This design was run with a modified .lib file in place of the original IHP SG13G2 PDK's. Gate delays, capacitances and power were changed (see the excerpt below), so these are not the results of the original IHP SG13G2. The PDK's .lef, .gds and wire RC files are unchanged.

File: src/rtl/mem_arb_pkg.sv
// rtl/mem_arb_pkg.sv - shared types and constants for the unified-memory arbiter
package mem_arb_pkg;

  typedef enum logic [1:0] {
    IDLE   = 2'd0,
    BUSY_I = 2'd1,
    BUSY_D = 2'd2
  } arb_state_t;

  localparam int BYTE_EN_WIDTH = 4;
  localparam logic [BYTE_EN_WIDTH-1:0] FETCH_BYTE_EN = 4'b1111;

endpackage

File: src/rtl/mem_arbiter.sv
// rtl/mem_arbiter.sv - fetch/load-store arbiter for a single-port fixed-latency memory
module mem_arbiter
  import mem_arb_pkg::*;
#(
  parameter int DATA_WIDTH    = 32,
  parameter int ADDRESS_WIDTH = 32,
  parameter int MEM_LATENCY   = 2,
  parameter int MAX_D_STREAK  = 4
) (
  input  logic                     CLK,
  input  logic                     RST,
  input  logic                     IReq,
  input  logic [ADDRESS_WIDTH-1:0] IAddr,
  input  logic                     IKill,
  output logic [DATA_WIDTH-1:0]    IRData,
  output logic                     IValid,
  input  logic                     DReq,
  input  logic                     DWE,
  input  logic [BYTE_EN_WIDTH-1:0] DByteEn,
  input  logic [ADDRESS_WIDTH-1:0] DAddr,
  input  logic [DATA_WIDTH-1:0]    DWData,
  output logic [DATA_WIDTH-1:0]    DRData,
  output logic                     DValid,
  output logic                     StallF,
  output logic                     StallM,
  output logic                     MemReq,
  output logic                     MemWE,
  output logic [BYTE_EN_WIDTH-1:0] MemByteEn,
  output logic [ADDRESS_WIDTH-1:0] MemAddr,
  output logic [DATA_WIDTH-1:0]    MemWData,
  input  logic [DATA_WIDTH-1:0]    MemRData
);

  localparam int STREAK_W = $clog2(MAX_D_STREAK + 1);
  localparam logic [3:0] CNT_LOAD = 4'(MEM_LATENCY - 1);
  localparam logic [STREAK_W-1:0] STREAK_MAX = STREAK_W'(MAX_D_STREAK);

  arb_state_t            state_q, state_d;
  logic [3:0]            cnt_q, cnt_d;
  logic [STREAK_W-1:0]   streak_q, streak_d;
  logic                  kill_q, kill_d;
  logic [DATA_WIDTH-1:0] irdata_q, irdata_d;
  logic [DATA_WIDTH-1:0] drdata_q, drdata_d;

  logic grant_i;
  logic i_done, d_done;

  // Data port wins unless fetch has been passed over MAX_D_STREAK times in a row.
  assign grant_i = IReq & ~IKill & (~DReq | (streak_q == STREAK_MAX));

  always_comb begin
    state_d   = state_q;
    cnt_d     = cnt_q;
    streak_d  = streak_q;
    kill_d    = kill_q;
    MemReq    = 1'b0;
    MemWE     = 1'b0;
    MemByteEn = '0;
    MemAddr   = '0;
    MemWData  = '0;
    i_done    = 1'b0;
    d_done    = 1'b0;

    case (state_q)
      IDLE: begin
        kill_d = 1'b0;
        if (grant_i) begin
          MemReq    = 1'b1;
          MemByteEn = FETCH_BYTE_EN;
          MemAddr   = IAddr;
          cnt_d     = CNT_LOAD;
          state_d   = BUSY_I;
          streak_d  = '0;
        end else if (DReq) begin
          MemReq    = 1'b1;
          MemWE     = DWE;
          MemByteEn = DByteEn;
          MemAddr   = DAddr;
          MemWData  = DWData;
          cnt_d     = CNT_LOAD;
          state_d   = BUSY_D;
          if (IReq && streak_q != STREAK_MAX) streak_d = streak_q + 1'b1;
        end
      end
      BUSY_I: begin
        kill_d = kill_q | IKill;
        if (cnt_q != 4'd0) begin
          cnt_d = cnt_q - 4'd1;
        end else begin
          i_done  = 1'b1;
          state_d = IDLE;
          kill_d  = 1'b0;
        end
      end
      BUSY_D: begin
        if (cnt_q != 4'd0) begin
          cnt_d = cnt_q - 4'd1;
        end else begin
          d_done  = 1'b1;
          state_d = IDLE;
        end
      end
      default: state_d = IDLE;
    endcase

    if (!IReq) streak_d = '0;

    // Reset overrides every combinational strobe as well as the registered state.
    if (!RST) begin
      MemReq    = 1'b0;
      MemWE     = 1'b0;
      MemByteEn = '0;
      MemAddr   = '0;
      MemWData  = '0;
      i_done    = 1'b0;
      d_done    = 1'b0;
    end
  end

  // A kill arriving in the completion cycle itself also discards the fetch.
  assign IValid = i_done & ~kill_q & ~IKill;
  assign DValid = d_done;

  assign irdata_d = IValid ? MemRData : irdata_q;
  assign drdata_d = DValid ? MemRData : drdata_q;
  assign IRData   = irdata_d;
  assign DRData   = drdata_d;

  assign StallF = IReq & ~IValid & ~IKill;
  assign StallM = DReq & ~DValid;

  always_ff @(posedge CLK) begin
    if (!RST) begin
      state_q  <= IDLE;
      cnt_q    <= 4'd0;
      streak_q <= '0;
      kill_q   <= 1'b0;
      irdata_q <= '0;
      drdata_q <= '0;
    end else begin
      state_q  <= state_d;
      cnt_q    <= cnt_d;
      streak_q <= streak_d;
      kill_q   <= kill_d;
      irdata_q <= irdata_d;
      drdata_q <= drdata_d;
    end
  end

endmodule

File: config.mk
export PLATFORM = ihp-sg13g2
export DESIGN_NAME = mem_arbiter
export DESIGN_NICKNAME = d
export VERILOG_FILES = /design/src/rtl/mem_arb_pkg.sv /design/src/rtl/mem_arbiter.sv
export SDC_FILE = /design/constraint.sdc
export NUM_CORES = 1
export LEC_CHECK = 0
export ABC_CLOCK_PERIOD_IN_PS = 4290
export BUFFER_PORTS_ARGS = -buffer_cell sg13g2_buf_2
export CAP_MARGIN = 20
export CELL_PAD_IN_SITES_DETAIL_PLACEMENT = 1
export CELL_PAD_IN_SITES_GLOBAL_PLACEMENT = 1
export CORE_ASPECT_RATIO = 1.4
export CORE_UTILIZATION = 37
export DETAILED_ROUTE_END_ITERATION = 10
export LIB_FILES = /design/modified/sg13g2_stdcell_typ_1p20V_25C.lib
export MAX_ROUTING_LAYER = Metal4
export PLACE_DENSITY = 0.95
export SYNTH_ARGS = -nofsm -noshare
export SYNTH_HDL_FRONTEND = slang
export SYNTH_SLANG_ARGS = --single-unit
export TNS_END_PERCENT = 30
File: constraint.sdc
create_clock -name CLK -period 4.29 [get_ports CLK]
set_input_delay 0.429 -clock CLK [delete_from_list [all_inputs] [get_ports CLK]]
set_output_delay 0.429 -clock CLK [all_outputs]
set_load 0.05 [all_outputs]
File: ihp-sg13g2_excerpts/config.mk
# Some lines of ihp-sg13g2/config.mk
# A value set with ?= is a default, which the design's own settings replace.
export DONT_USE_CELLS += \
sg13g2_lgcp_1 \
sg13g2_sighold \
sg13g2_slgcp_1 \
sg13g2_dfrbp_2
export MIN_ROUTING_LAYER    ?= Metal2
export MAX_ROUTING_LAYER    ?= Metal5
File: ihp-sg13g2_excerpts/tech.lef
# Some lines of ihp-sg13g2/lef/sg13g2_tech.lef
LAYER Metal1
  TYPE ROUTING ;
  DIRECTION HORIZONTAL ;
  PITCH 0.42 ;
  WIDTH 0.16 ;
END Metal1
LAYER Metal2
  TYPE ROUTING ;
  DIRECTION VERTICAL ;
  PITCH 0.48 ;
  WIDTH 0.20 ;
END Metal2
LAYER Metal3
  TYPE ROUTING ;
  DIRECTION HORIZONTAL ;
  PITCH 0.42 ;
  WIDTH 0.20 ;
END Metal3
LAYER Metal4
  TYPE ROUTING ;
  DIRECTION VERTICAL ;
  PITCH 0.48 ;
  WIDTH 0.20 ;
END Metal4
LAYER Metal5
  TYPE ROUTING ;
  DIRECTION HORIZONTAL ;
  PITCH 0.42 ;
  WIDTH 0.20 ;
END Metal5
# Some lines of ihp-sg13g2/lef/sg13g2_stdcell.lef
SITE CoreSite
  CLASS CORE ;
  SIZE 0.48 BY 3.78 ;
END CoreSite
File: ihp-sg13g2_excerpts/setRC.tcl
# Some lines of ihp-sg13g2/setRC.tcl
# kohm/um and pF/um, for estimates until the routed wires are extracted.
set_layer_rc -layer Metal2 -resistance 2.53519E-03 -capacitance 1.69121E-04
set_layer_rc -layer Metal3 -resistance 1.54329E-03 -capacitance 1.82832E-04
set_layer_rc -layer Metal4 -resistance 6.31424E-04 -capacitance 1.66454E-04
set_layer_rc -layer Metal5 -resistance 6.84051E-04 -capacitance 8.57431E-05
set_wire_rc -signal -resistance 2.07259E-03 -capacitance 1.73072E-04
set_wire_rc -clock -resistance 2.48603E-03 -capacitance 1.44812E-04
File: ihp-sg13g2_excerpts/modified/cells.lib
/* Modified .lib (not the original IHP SG13G2 values) */
/* Excerpt of the modified library that the flow read. Cells: for some kinds of gate, the type with
   the most total area after synthesis (run 1). It also covers part of the worst setup path after
   synthesis (run 1). Delay tables are given for some arcs of that path, cut to the rows and columns
   near its slews and loads. Further tables are examples, with their first few index points only.
   Everything else is left out. */
/* /design/modified/sg13g2_stdcell_typ_1p20V_25C.lib (modified) */
library (sg13g2_stdcell_typ_1p20V_25C) {
  delay_model : table_lookup;
  capacitive_load_unit (1,pf);
  leakage_power_unit : "1pW";
  time_unit : "1ns";
  voltage_unit : "1V";
  nom_voltage : 1.2;
  power_lut_template (POWER_7x7ds1) {
    variable_1 : input_transition_time;
    variable_2 : total_output_net_capacitance;
  }
  lu_table_template (TIMING_DELAY_7x7ds1) {
    variable_1 : input_net_transition;
    variable_2 : total_output_net_capacitance;
  }
  power_lut_template (passive_POWER_7x1ds1) {
    variable_1 : input_transition_time;
  }
  cell (sg13g2_a21oi_1) {
    area : 9.072;
    cell_leakage_power : 199.19;
    pin (Y) {
      direction : "output";
      function : "!((A1*A2)+B1)";
      max_capacitance : 0.3;
      timing () {
        related_pin : "A1";
        timing_sense : negative_unate;
        timing_type : combinational;
        cell_rise (TIMING_DELAY_7x7ds1) {
          index_1 ("0.0186, 0.0966, 0.174");
          index_2 ("0.001, 0.0234, 0.039");
          values ( \
            "0.0516012, 0.196573, 0.29561", \
            "0.0799126, 0.232278, 0.331781", \
            "0.0954103, 0.262297, 0.363066" \
          );
        }
      }
    }
    pin (A1) {
      direction : "input";
      capacitance : 0.00271253;
    }
    pin (A2) {
      direction : "input";
      capacitance : 0.00274454;
    }
    pin (B1) {
      direction : "input";
      capacitance : 0.00259046;
    }
  }
  cell (sg13g2_and2_1) {
    area : 9.072;
    cell_leakage_power : 192.654;
    pin (X) {
      direction : "output";
      function : "(A*B)";
      max_capacitance : 0.3;
      timing () {
        related_pin : "A";
        timing_sense : positive_unate;
        timing_type : combinational;
        cell_rise (TIMING_DELAY_7x7ds1) {
          index_1 ("0.0186, 0.0966, 0.174");
          index_2 ("0.001, 0.0234, 0.039");
          values ( \
            "0.0636456, 0.129679, 0.171634", \
            "0.0945477, 0.161515, 0.203397", \
            "0.114827, 0.182587, 0.224686" \
          );
        }
      }
      internal_power () {
        related_pin : "B";
        rise_power (POWER_7x7ds1) {
          index_1 ("0.0186, 0.0966, 0.174");
          index_2 ("0.001, 0.0234");
          values ( \
            "0.0126346, 0.0132853", \
            "0.012236, 0.0128185", \
            "0.0121634, 0.0126489" \
          );
        }
      }
    }
    pin (A) {
      direction : "input";
      capacitance : 0.00190692;
    }
    pin (B) {
      direction : "input";
      capacitance : 0.00190209;
    }
  }
  cell (sg13g2_buf_1) {
    area : 7.2576;
    cell_leakage_power : 122.452;
    pin (X) {
      direction : "output";
      function : "A";
      max_capacitance : 0.3;
      timing () {
        related_pin : "A";
        timing_sense : positive_unate;
        timing_type : combinational;
        cell_rise (TIMING_DELAY_7x7ds1) {
          index_1 ("0.0186, 0.0966");
          index_2 ("0.0648, 0.108");
          values ( \
            "0.237744, 0.361498", \
            "0.272631, 0.396575" \
          );
        }
      }
    }
    pin (A) {
      direction : "input";
      capacitance : 0.00244446;
    }
  }
  cell (sg13g2_buf_2) {
    area : 9.072;
    pin (X) {
      direction : "output";
      function : "A";
      max_capacitance : 0.6;
      timing () {
        related_pin : "A";
        timing_sense : positive_unate;
        timing_type : combinational;
        cell_rise (TIMING_DELAY_7x7ds1) {
          index_1 ("0.0186, 0.0966, 0.174");
          index_2 ("0.001, 0.0468, 0.078");
          values ( \
            "0.0577503, 0.129988, 0.175066", \
            "0.0963137, 0.169665, 0.214693", \
            "0.121265, 0.196142, 0.241239" \
          );
        }
      }
    }
    pin (A) {
      direction : "input";
      capacitance : 0.0028288;
    }
  }
  cell (sg13g2_buf_4) {
    area : 14.5152;
    pin (X) {
      direction : "output";
      function : "A";
      max_capacitance : 1.2;
      timing () {
        related_pin : "A";
        timing_sense : positive_unate;
        timing_type : combinational;
        cell_fall (TIMING_DELAY_7x7ds1) {
          index_1 ("0.0186, 0.0966");
          index_2 ("0.001, 0.0936");
          values ( \
            "0.0643179, 0.130445", \
            "0.10284, 0.170007" \
          );
        }
      }
    }
    pin (A) {
      direction : "input";
      capacitance : 0.00399832;
    }
  }
  cell (sg13g2_dfrbpq_1) {
    area : 48.9888;
    cell_leakage_power : 770.879;
    pin (Q) {
      direction : "output";
      function : "IQ";
      max_capacitance : 0.3;
      timing () {
        related_pin : "CLK";
        timing_sense : non_unate;
        timing_type : rising_edge;
        cell_fall (TIMING_DELAY_7x7ds1) {
          index_1 ("0.0186, 0.0966");
          index_2 ("0.001, 0.0234");
          values ( \
            "0.231428, 0.313677", \
            "0.287841, 0.370279" \
          );
        }
      }
    }
    pin (CLK) {
      direction : "input";
      capacitance : 0.00216035;
      internal_power () {
        rise_power (passive_POWER_7x1ds1) {
          index_1 ("0.0186, 0.0966, 0.174");
          values ( \
            "0.0114887, 0.0110869, 0.0111144" \
          );
        }
      }
    }
    pin (D) {
      direction : "input";
      capacitance : 0.0011073;
    }
    pin (RESET_B) {
      direction : "input";
      capacitance : 0.00396759;
    }
    ff (IQ,IQN) {
      clear : "RESET_B'";
      clocked_on : "CLK";
      next_state : "D";
    }
  }
  cell (sg13g2_inv_1) {
    area : 5.4432;
    cell_leakage_power : 116.556;
    pin (Y) {
      direction : "output";
      function : "!(A)";
      max_capacitance : 0.3;
      timing () {
        related_pin : "A";
        timing_sense : negative_unate;
        timing_type : combinational;
        cell_rise (TIMING_DELAY_7x7ds1) {
          index_1 ("0.0186, 0.0966");
          index_2 ("0.001, 0.0234");
          values ( \
            "0.0250889, 0.103574", \
            "0.0485967, 0.155402" \
          );
        }
      }
    }
    pin (A) {
      direction : "input";
      capacitance : 0.00309685;
    }
  }
  cell (sg13g2_mux2_2) {
    area : 19.9584;
    cell_leakage_power : 445.38;
    pin (X) {
      direction : "output";
      function : "(!S*A0)+(S*A1)";
      max_capacitance : 0.6;
      timing () {
        related_pin : "A0";
        timing_sense : positive_unate;
        timing_type : combinational;
        cell_rise (TIMING_DELAY_7x7ds1) {
          index_1 ("0.0186, 0.0966");
          index_2 ("0.001, 0.0468");
          values ( \
            "0.0891113, 0.166084", \
            "0.126412, 0.203828" \
          );
        }
      }
    }
    pin (A0) {
      direction : "input";
      capacitance : 0.00271664;
    }
    pin (A1) {
      direction : "input";
      capacitance : 0.00281776;
    }
    pin (S) {
      direction : "input";
      capacitance : 0.00494134;
    }
  }
  cell (sg13g2_nand2_1) {
    area : 7.2576;
    cell_leakage_power : 84.4954;
    pin (Y) {
      direction : "output";
      function : "!(A*B)";
      max_capacitance : 0.3;
      timing () {
        related_pin : "A";
        timing_sense : negative_unate;
        timing_type : combinational;
        cell_rise (TIMING_DELAY_7x7ds1) {
          index_1 ("0.0186, 0.0966");
          index_2 ("0.001, 0.0234");
          values ( \
            "0.0179472, 0.0686196", \
            "0.0345274, 0.102315" \
          );
        }
      }
    }
    pin (A) {
      direction : "input";
      capacitance : 0.00268391;
    }
    pin (B) {
      direction : "input";
      capacitance : 0.00276965;
    }
  }
  cell (sg13g2_nor3_1) {
    area : 9.072;
    cell_leakage_power : 184.463;
    pin (Y) {
      direction : "output";
      function : "!(A+B+C)";
      max_capacitance : 0.3;
      timing () {
        related_pin : "B";
        timing_sense : negative_unate;
        timing_type : combinational;
        cell_rise (TIMING_DELAY_7x7ds1) {
          index_1 ("0.0186, 0.0966, 0.174");
          index_2 ("0.001, 0.0234");
          values ( \
            "0.0720421, 0.272867", \
            "0.0974477, 0.301883", \
            "0.113547, 0.328384" \
          );
        }
      }
    }
    pin (A) {
      direction : "input";
      capacitance : 0.00273999;
    }
    pin (B) {
      direction : "input";
      capacitance : 0.00275026;
    }
    pin (C) {
      direction : "input";
      capacitance : 0.00263787;
    }
  }
  cell (sg13g2_o21ai_1) {
    area : 9.072;
    cell_leakage_power : 220.354;
    pin (Y) {
      direction : "output";
      function : "!((A1+A2)*B1)";
      max_capacitance : 0.3;
      timing () {
        related_pin : "A2";
        timing_sense : negative_unate;
        timing_type : combinational;
        cell_fall (TIMING_DELAY_7x7ds1) {
          index_1 ("0.174, 0.3294, 0.6408, 1.263");
          index_2 ("0.0234, 0.039, 0.0648, 0.108");
          values ( \
            "0.278689, 0.374707, 0.526684, 0.77792", \
            "0.344335, 0.451913, 0.614231, 0.870878", \
            "0.443348, 0.575413, 0.762225, 1.04231", \
            "0.581586, 0.756311, 0.991468, 1.32339" \
          );
        }
      }
      internal_power () {
        related_pin : "B1";
        rise_power (POWER_7x7ds1) {
          index_1 ("0.0186, 0.0966, 0.174");
          index_2 ("0.001, 0.0234, 0.039");
          values ( \
            "0.00229577, 0.00299195, 0.00298162", \
            "0.00208786, 0.002672, 0.00272482", \
            "0.00228886, 0.0024759, 0.00266074" \
          );
        }
      }
    }
    pin (A1) {
      direction : "input";
      capacitance : 0.00296696;
    }
    pin (A2) {
      direction : "input";
      capacitance : 0.00293973;
    }
    pin (B1) {
      direction : "input";
      capacitance : 0.00282447;
    }
  }
  cell (sg13g2_or4_1) {
    area : 14.5152;
    cell_leakage_power : 134.038;
    pin (X) {
      direction : "output";
      function : "(A+B+C+D)";
      max_capacitance : 0.3;
      timing () {
        related_pin : "A";
        timing_sense : positive_unate;
        timing_type : combinational;
        cell_fall (TIMING_DELAY_7x7ds1) {
          index_1 ("0.0186, 0.0966");
          index_2 ("0.001, 0.0234");
          values ( \
            "0.249675, 0.366211", \
            "0.284763, 0.401271" \
          );
        }
      }
    }
    pin (A) {
      direction : "input";
      capacitance : 0.00188913;
    }
    pin (B) {
      direction : "input";
      capacitance : 0.00182292;
    }
    pin (C) {
      direction : "input";
      capacitance : 0.001799;
    }
    pin (D) {
      direction : "input";
      capacitance : 0.00173907;
    }
  }
  cell (sg13g2_tiehi) {
    area : 7.2576;
    cell_leakage_power : 110.906;
    pin (L_HI) {
      direction : "output";
      function : "1";
    }
  }
  cell (sg13g2_xor2_1) {
    area : 14.5152;
    cell_leakage_power : 308.644;
    pin (X) {
      direction : "output";
      function : "(A^B)";
      max_capacitance : 0.3;
      timing () {
        related_pin : "A";
        timing_sense : non_unate;
        timing_type : combinational;
        cell_rise (TIMING_DELAY_7x7ds1) {
          index_1 ("0.0186, 0.0966, 0.174");
          index_2 ("0.001, 0.0234");
          values ( \
            "0.0575517, 0.186854", \
            "0.0855928, 0.219292", \
            "0.102753, 0.246597" \
          );
        }
      }
    }
    pin (A) {
      direction : "input";
      capacitance : 0.00597508;
    }
    pin (B) {
      direction : "input";
      capacitance : 0.00534103;
    }
  }
}
# results with the modified .lib
### Word level (Yosys, flattened, before mapping)

Index checks and enable logic that the tools add are counted.

| storage, ports and cells | value |
|---|---|
| word-level logic and storage cells | 81 |
| input bits | 138 |
| output and inout port bits | 138 |
| register bits | 74 |

| cells by class | value |
|---|---|
| reductions and logical operators | 12 |
| add/subtract/negate cells | 2 |
| mux-type cells | 40 |
| bitwise gates (word level) | 14 |
| equal/unequal tests | 7 |

Operator list:

| cell | number |
|---|---|
| $mux 32 | 10 |
| $mux 4 | 7 |
| $mux 1 | 14 |
| $mux 3 | 3 |
| $pmux 4 s2 | 1 |
| $reduce_bool 2->1 | 4 |
| $and 1x1->1 | 7 |
| $mux 2 | 3 |
| $ne 3x3->1 const B | 2 |
| $reduce_and 3->1 | 2 |
| $not 1->1 | 5 |
| $pmux 2 s2 | 1 |
| $reduce_and 2->1 | 2 |
| $reduce_bool 4->1 | 1 |
| $sub 4x1->4 const B | 1 |
| $add 3x1->3 const B | 1 |
| $eq 3x3->1 const B | 1 |
| $eq 2x1->1 const B | 1 |
| $eq 2x2->1 const B | 1 |
| $logic_not 2->1 | 1 |
| $ne 2x1->1 const B | 1 |
| $ne 2x2->1 const B | 1 |
| $or 1x1->1 | 2 |
| $pmux 1 s2 | 1 |
| 2 further kinds | 2 |

### Longest topological paths before layout

Gate-level depths: netlist (run 1).

| logic depth | value |
|---|---|
| depth in word-level cells | 9 |
| gate-level depth with buffers | 8 |
| depth with buffers taken out | 4 |

### Worst setup path before layout (run 1)

Ideal clock, no wire load.

| timing | value |
|---|---|
| path kind | register to output |
| start | register cnt_q[0] |
| end | output DRData[22] |
| required time | 3.861 ns |
| path buffers | 3 |
| stages on the path, launching flop included | 7 |
| path slack | 2.216 ns |
| arrival time | 1.645 ns |
| cells stage by stage | dfrbpq_1 > or4_1 > buf_4 > nor3_1 > buf_2 > buf_1 > o21ai_1 |

| on the way | value |
|---|---|
| word-level cells in the longest chain between the ends | 5 |

Ends and longest elaborated chain:

| item | line | RTL |
|---|---|---|
| start: declaration | mem_arbiter.sv:39 | `logic [3:0] cnt_q, cnt_d;` |
| start signal: assignment | mem_arbiter.sv:142 | `cnt_q <= cnt_d;` |
| $reduce_bool 4->1 | mem_arbiter.sv:96 | `if (cnt_q != 4'd0) begin` |
| $mux 1 | mem_arbiter.sv:96 |  |
| $mux 1 | mem_arbiter.sv:64 | `case (state_q)` |
| $mux 1 | mem_arbiter.sv:109 | `if (!RST) begin` |
| net DValid | mem_arbiter.sv:23 | `output logic DValid,` |
| $mux 32 | mem_arbiter.sv:125 | `assign drdata_d = DValid ? MemRData : drdata_q;` |
| end: declaration | mem_arbiter.sv:22 | `output logic [DATA_WIDTH-1:0] DRData,` |

The timed path passes the listed nets, and every way through them passes these cells.

### Worst setup path in the final report (run 1)

| timing | value |
|---|---|
| start | register cnt_q[2] |
| end | output DRData[27] |

| on the way | value |
|---|---|
| word-level cells in the longest chain between the ends | 5 |

Ends and longest elaborated chain:

| item | line |
|---|---|
| $reduce_bool 4->1 | mem_arbiter.sv:96 |
| $mux 1 | mem_arbiter.sv:96 |
| $mux 1 | mem_arbiter.sv:64 |
| $mux 1 | mem_arbiter.sv:109 |
| $mux 32 | mem_arbiter.sv:125 |

Every way passes these cells.

### Cells and area after synthesis (run 1), for the excerpt's cell types

Cells by type:

| library cell | number | area of all instances (um^2) |
|---|---|---|
| dfrbpq_1 | 74 | 3,625.2 |
| o21ai_1 | 101 | 916.3 |
| and2_1 | 70 | 635.0 |
| nand2_1 | 68 | 493.5 |
| mux2_2 | 23 | 459.0 |
| buf_1 | 38 | 275.8 |
| inv_1 | 40 | 217.7 |
| buf_2 | 14 | 127.0 |
| a21oi_1 | 12 | 108.9 |
| nor3_1 | 5 | 45.4 |
| or4_1 | 2 | 29.0 |
| buf_4 | 1 | 14.5 |
| xor2_1 | 1 | 14.5 |
| tiehi | 1 | 7.3 |
| types not in the excerpt (15) | 116 | 1,373.5 |
| all cells | 566 | 8,342.6 |

### Slew, load and delay along the worst setup path after synthesis (run 1)

Ideal clock, no wire load.

| start of the path | value |
|---|---|
| path kind | register to output |
| launch clock arrival | 0.0000 ns |

Arc by arc:

| library cell | pins | edge in and out | input transition (ns) | output load (pF) | arc delay (ns) |
|---|---|---|---|---|---|
| dfrbpq_1 | CLK->Q | rise->fall | 0.0000 | 0.0077 | 0.2424 |
| or4_1 | A->X | fall->fall | 0.0504 | 0.0038 | 0.2787 |
| buf_4 | A->X | fall->fall | 0.0600 | 0.0178 | 0.0968 |
| nor3_1 | B->Y | fall->rise | 0.0308 | 0.0029 | 0.0929 |
| buf_2 | A->X | rise->rise | 0.0796 | 0.0210 | 0.1199 |
| buf_1 | A->X | rise->rise | 0.0573 | 0.0776 | 0.2916 |
| o21ai_1 | A2->Y | rise->fall | 0.3320 | 0.0500 | 0.5222 |

| at the end point | value |
|---|---|
| arrival time | 1.6446 ns |
| required time | 3.8610 ns |
| path slack | 2.2164 ns |

# results with the modified .lib
==> metrics.yaml, run 1 <==
global_route:
  first_global_vias: 5519
  grt_max_degree: 17
  grt_util_metal3: 0.166
  grtUsagemetal2: 0.292
  antenna_found_initial: 0
  grtUsageTotal: 0.154
  gr-usage-metal4: 0.000653
  grt-ovfl-total: 0
  top_usage_layer: "Metal2"
  grt_pass1_wl_mm: 42.9
synthesis:
  yosys-top-cells-area: "dfrbpq_1 43%, o21ai_1 11%, and2_1 7.6%"
  synth_xor_area_frac: 0.00174
  synth_comb_area_leader: "simple AND/OR/NAND/NOR gates"
  synth_top_area_frac: 0.435
  postSynthCellCount: 566
  yosysTopAreaCell: "dfrbpq_1"
  synth_compound_area_frac: 0.126
  yosysSeqAreaShare: 0.435
  mappedNetlistArea_um2: 8340
  synthSimpleGateAreaFrac: 0.258
  synth-seq-cells: 74
  synth_mux_area_frac: 0.0833
  yosysWarnings: 1
  ys_types: 29
  avgSynthCellArea_um2: 14.7
flow_run:
  drv_cap: 0
finish:
  syn_to_final_growth_pct: 44.7
  final_common_cell: "buf_2"
  antenna_cells: 0
  fill_cells: 1596
  fin_area_um2: 12100
  fin_nets: 1081
  layout.cells.non_filler: 947
  seq_area_um2: 3630
  utilization: 0.550
  drive_gt1_frac: 0.334
  multiInputGateArea_um2: 3920
  final_cell_mix: "275 x buf_2, 101 x o21ai_1, 74 x dfrbpq_1, 74 x tiehi, 73 x buf_1"
placement:
  detailed_place_hpwl_mm: 22.0
  portBuffers: 275
  dp_worst_setup_slack_ns: 1.69
  place_inst: 924
  gp_congestion: 0.716
  post_dp_cell_area_um2: 11300
detailed_routing:
  wl_per_cell_um: 30.7
  viasPerCell: 5.69
  ant_nets: 0
  routed_wl_mm: 29.0
  drt-initial-drc-count: 304
  drc: 0
  firstDrtPassIters: 4
  vias: 5392
sta:
  holdWs_ns: 0.331
  maxClockFrequency_mhz: 334
  hold_viol: 0
  slew_violations: 0
  clock_skew_ns: 0.00989
  tns_ns: 0
  relSlewSlack: 0.777
  period_share: 0.698
  fin_crit_ns: 3.00
  tightest_slew_ns: 0.559
  setup_viol: 0
  drv_fanout: 1
  grt_setup_unrepaired: "no"
  finalWorstSetupSlack_ns: 1.29
floorplan:
  io_pins: 276
  dieArea_um2: 34400
  nWellTaps: 0
  placeableCoreArea_um2: 22000
  rows: 46
  start_util: 0.380
  dieWidth_um: 162
  die_y_um: 213
worst_setup_path:
  end_kind: "output pin"
  cp_slowest_cell: "or4_1"
  cp_max_fo: 8
  crit_chain: "or4_1 -> nor3_1 -> buf_1 -> buf_1 -> buf_1 -> buf_1 -> nand2_1 -> o21ai_1 -> buf_2"
  worstSetupStartpointType: "flop"
  arrival_ns: 2.57
  crit_type: "flop to output pin"
  cp_common_cell: "buf_1"
  slowest_delay_ns: 0.37
  cp.required_ns: 3.86
power_and_ir_drop:
  powerDensity_nw_per_um2: 186
  ir_drop_v: 0.00232
  sequentialPowerShare: 0.451
  pwr-share-comb: 0.157
  power_switching_mw: 0.468
  p_leak_nw: 1030
  total_power_mw: 2.25
  power.share.clock: 0.391
  sw_frac_of_total: 0.208
  intPower_mw: 1.78
clocking:
  ctsLongestPathBuffers: 2
  path_clk_slew_ns: 0.03
  clkSinkCount: 74
  cts_max_level: 4
  postCtsSetupBuffers: 0
  cts_tree: "built"
  cts_buffers: 17
  ctsResizeCount: 0
  clock-root-buffer: "buf_8"
  clkLatencyLatePin_ns: 0.31
  cts_hold_buf: 0
outcome:
  status: "complete, but fails checks"
  violations: "fanout limit"
min_path:
  holdCritPathClass: "input port to flop"
[critical path: cells and delay by family, from the launching register on]
family / cells / cell delay [ns]
AND/OR/NAND/NOR: 3 / 0.80
buffers and inverters: 5 / 1.07
flip-flops: 1 / 0.30
AO/OA/AOI/OAI: 1 / 0.08
[power groups by stage]
stage	clock (mW)	sequential, mW	combinational (mW)
detailed placement	0	1.02	0.344
global placement	0	1.02	0.338
finish	0.880	1.01	0.354
CTS	0.889	1.01	0.350
global route	0.918	1.02	0.378
floorplan	0	1.02	0.219
[layer usage]
layer   part of all wire  vias up  wire length, um
Metal5                 0        -                0
Metal4             0.033        0              964
Metal3              0.44      141            12900
Metal2              0.52     2588            15200
Metal1                 -     2663                -
[area by class of cell]
class / instances / area share
Multi-Input combinational cell: 394 / 0.324
Sequential cell: 74 / 0.300
Timing Repair Buffer: 342 / 0.247
Clock buffer: 23 / 0.0657
Tie cell: 74 / 0.0445
Inverter: 40 / 0.0180
[cell usage after synthesis]
cell,count
nor2_2,1
or2_1,2
nor2_1,5
mux2_2,23
buf_16,3
nand4_1,36
buf_2,14
buf_4,1
dfrbpq_1,74
or4_1,2
nand3b_1,2
and2_1,70
nand3_1,40
nand2b_1,5
inv_1,40
nor3_1,5
buf_8,1
buf_1,38
xor2_1,1
tiehi,1
and3_1,1
mux2_1,13
nor4_1,2
a22oi_1,1
a21oi_1,12
a221oi_1,1
o21ai_1,101
nand2_1,68
nor2b_1,3
[worst paths after layout]
kind / cells after the start / start / slack (ns) / end
hold reg to reg: 2 / drdata_q[8] / 0.42 / drdata_q[8]
hold / removal: 3 / MemRData[16] / 0.33 / drdata_q[16]
setup / recovery: 9 / cnt_q[2] / 1.29 / DRData[27]
setup reg to reg: 8 / cnt_q[2] / 2.01 / drdata_q[26]
[cell families (layout without fill, tap and decap cells)]
family / after synthesis / in the layout
multiplexers: 36 / 36
XOR/XNOR: 1 / 1
AO/OA/AOI/OAI: 115 / 115
AND/OR/NAND/NOR: 242 / 242
flip-flops: 74 / 74
other: 1 / 74
buffers and inverters: 97 / 405
[flip-flops by register name (all words and copies together) (netlist names)]
| signal | flops |
|---|---|
| state_q | 2 |
| streak_q | 3 |
| cnt_q | 4 |
| irdata_q | 32 |
| kill_q | 1 |
| drdata_q | 32 |
(Power assumes the default switching activity.)
==> run 2, diff against run 1 <==
- ABC_CLOCK_PERIOD_IN_PS: 4290 -> 2800
- CORE_UTILIZATION: 37 -> 35
- PLACE_DENSITY: 0.95 -> 0.92
- clock period: 4.29 -> 2.8 ns (I/O delays scaled with it)
# results with the modified .lib
==> metrics.yaml, run 2 (synthesis gave the netlist of run 1 again) <==
detailed_routing:
  drt-initial-drc-count: 243  # was 304
  vias: 5186  # was 5392
  ant_nets: 0  # unchanged
  drc: 0  # unchanged
  viasPerCell: 5.47  # was 5.69
  routed_wl_mm: 28.1  # was 29.0 mm
  firstDrtPassIters: 4  # unchanged
  wl_per_cell_um: 29.6  # was 30.7 um
finish:
  largestRegisters: "drdata_q x32, irdata_q x32, cnt_q x4"  # unchanged
  antenna_cells: 0  # unchanged
  layout.cells.non_filler: 948  # was 947
  final_common_cell: "buf_2"  # unchanged
  final_cell_mix: "278 x buf_2, 101 x o21ai_1, 74 x dfrbpq_1, 74 x tiehi"  # was 275 x buf_2, 101 x o21ai_1, 74 x dfrbpq_1, 74 x tiehi, 73 x buf_1
  fill_cells: 1679  # was 1596
  fin_nets: 1082  # was 1081
  syn_to_final_growth_pct: 44.9  # was 44.7%
  drive_gt1_frac: 0.338  # was 0.334
sta:
  maxClockFrequency_mhz: 389
  drv_fanout: 1  # unchanged
  fin_crit_ns: 2.57
  slew_violations: 0  # unchanged
  tightest_slew_ns: 0.547  # was 0.559 ns
  tns_ns: 0  # unchanged
  setup_viol: 0  # unchanged
  period_share: 0.919
  clock_skew_ns: 0.00337  # was 0.00989 ns
  relSlewSlack: 0.782  # was 0.777
  hold_viol: 0  # unchanged
  grt_setup_unrepaired: "no"  # unchanged
  holdWs_ns: 0.182  # was 0.331 ns
floorplan:
  dieWidth_um: 165  # was 162 um
  placeableCoreArea_um2: 23100  # was 22000 um2
  start_util: 0.361  # was 0.380
  nWellTaps: 0  # unchanged
  io_pins: 276  # unchanged
  die_y_um: 218  # was 213 um
  dieArea_um2: 36000  # was 34400 um2
  rows: 47  # was 46
placement:
  detailed_place_hpwl_mm: 22.0  # about the same
  portBuffers: 275  # unchanged
  gp_congestion: 0.729  # was 0.716
  place_inst: 925  # was 924
clocking:
  ctsLongestPathBuffers: 2  # unchanged
  cts_tree: "built"  # unchanged
  ctsResizeCount: 0  # unchanged
  clock-root-buffer: "buf_8"  # unchanged
  postCtsSetupBuffers: 0  # unchanged
  cts_buffers: 17  # unchanged
  cts_hold_buf: 0  # unchanged
  path_clk_slew_ns: 0.03  # about the same
  cts_max_level: 4  # unchanged
  clkLatencyLatePin_ns: 0.31  # about the same
  clkSinkCount: 74  # unchanged
power_and_ir_drop:
  powerDensity_nw_per_um2: 285  # was 186 nW/um2
  total_power_mw: 3.44  # was 2.25 mW
  p_leak_nw: 1170  # was 1030 nW
  ir_drop_v: 0.00459  # was 0.00232 V
worst_setup_path:
  end_kind: "output pin"  # unchanged
  cp_common_cell: "buf_1"  # unchanged
  arrival_ns: 2.29  # was 2.57 ns
  crit_type: "flop to output pin"  # unchanged
  crit_chain: "or4_1 -> nor3_1 -> buf_1 -> buf_1 -> nand2_1 -> o21ai_1 -> buf_2"  # was or4_1 -> nor3_1 -> buf_1 -> buf_1 -> buf_1 -> buf_1 -> nand2_1 -> o21ai_1 -> buf_2
  slowest_delay_ns: 0.41  # was 0.37 ns
  cp.required_ns: 2.52  # was 3.86 ns
  cp_max_fo: 8  # unchanged
  cp_slowest_cell: "or4_1"  # unchanged
  worstSetupStartpointType: "flop"  # unchanged
global_route:
  first_global_vias: 5535  # was 5519
  antenna_found_initial: 0  # unchanged
  grt_max_degree: 17  # unchanged
  grt_pass1_wl_mm: 41.2  # was 42.9 mm
  grtUsageTotal: 0.137  # was 0.154
  grt-ovfl-total: 0  # unchanged
min_path:
  holdCritPathClass: "input port to flop"  # unchanged
flow_run:
  drv_cap: 0  # unchanged
outcome:
  violations: "fanout limit"  # unchanged
  status: "complete, but fails checks"  # unchanged
[run 2: cell types whose count changed in the layout (fill, tap and decap cells not counted)]
cell	before	now
buf_2	275	278
buf_4	0	1
buf_1	73	70
[run 2: worst paths after layout]
kind / slack [ns] / depth (start not counted) / from / endpoint
worst min-delay path: 0.18 / 3 / MemRData[26] / drdata_q[26]
worst max-delay path: 0.23 / 7 / cnt_q[0] / DRData[19]
worst min register to register: 0.42 / 2 / drdata_q[3] / drdata_q[3]
worst max register to register: 0.75 / 6 / cnt_q[0] / irdata_q[23]
[run 2: where the power goes]
group	total, mW	switching (mW)	internal, mW
Clock	1.35	0.354	0.994
Sequential	1.55	0.0151	1.54
Combinational	0.541	0.346	0.194
[run 2: cell type report]
| cell class | count | area [um2] | share of cell area |
|---|---|---|---|
| multi-input combinational | 394 | 3920 | 0.324 |
| inverter | 40 | 218 | 0.0180 |
| timing repair buffer | 343 | 3000 | 0.248 |
| sequential | 74 | 3630 | 0.300 |
| tie | 74 | 537 | 0.0444 |
| clock buffer | 23 | 793 | 0.0656 |
[run 2: per-stage QoR]
| step | area, um2 | worst slack [ns] | utilization |
|---|---|---|---|
| floorplan | 8870 | 0.875 | - |
| global placement | 11300 | 0.682 | 0.489 |
| detailed placement | 11300 | 0.628 | 0.489 |
| global route | 12100 | 0.0780 | 0.523 |
| CTS | 12100 | 0.200 | 0.523 |
| finish | 12100 | 0.228 | 0.523 |
[run 2: per-layer routing]
metal / part of all wire / wire length (um) / GRT usage / vias up
Metal5: 0 / 0 / - / -
Metal4: 0.015 / 433 / 0.00171 / 0
Metal3: 0.46 / 13000 / 0.157 / 82
Metal2: 0.52 / 14600 / 0.248 / 2445
Metal1: - / - / - / 2659
[run 2: worst max-delay path: cells and delay by family, from the launching register on]
family	cells	cell delay, ns
AND/OR/NAND/NOR	3	0.91
buffers and inverters	3	0.67
flip-flops	1	0.29
AO/OA/AOI/OAI	1	0.11
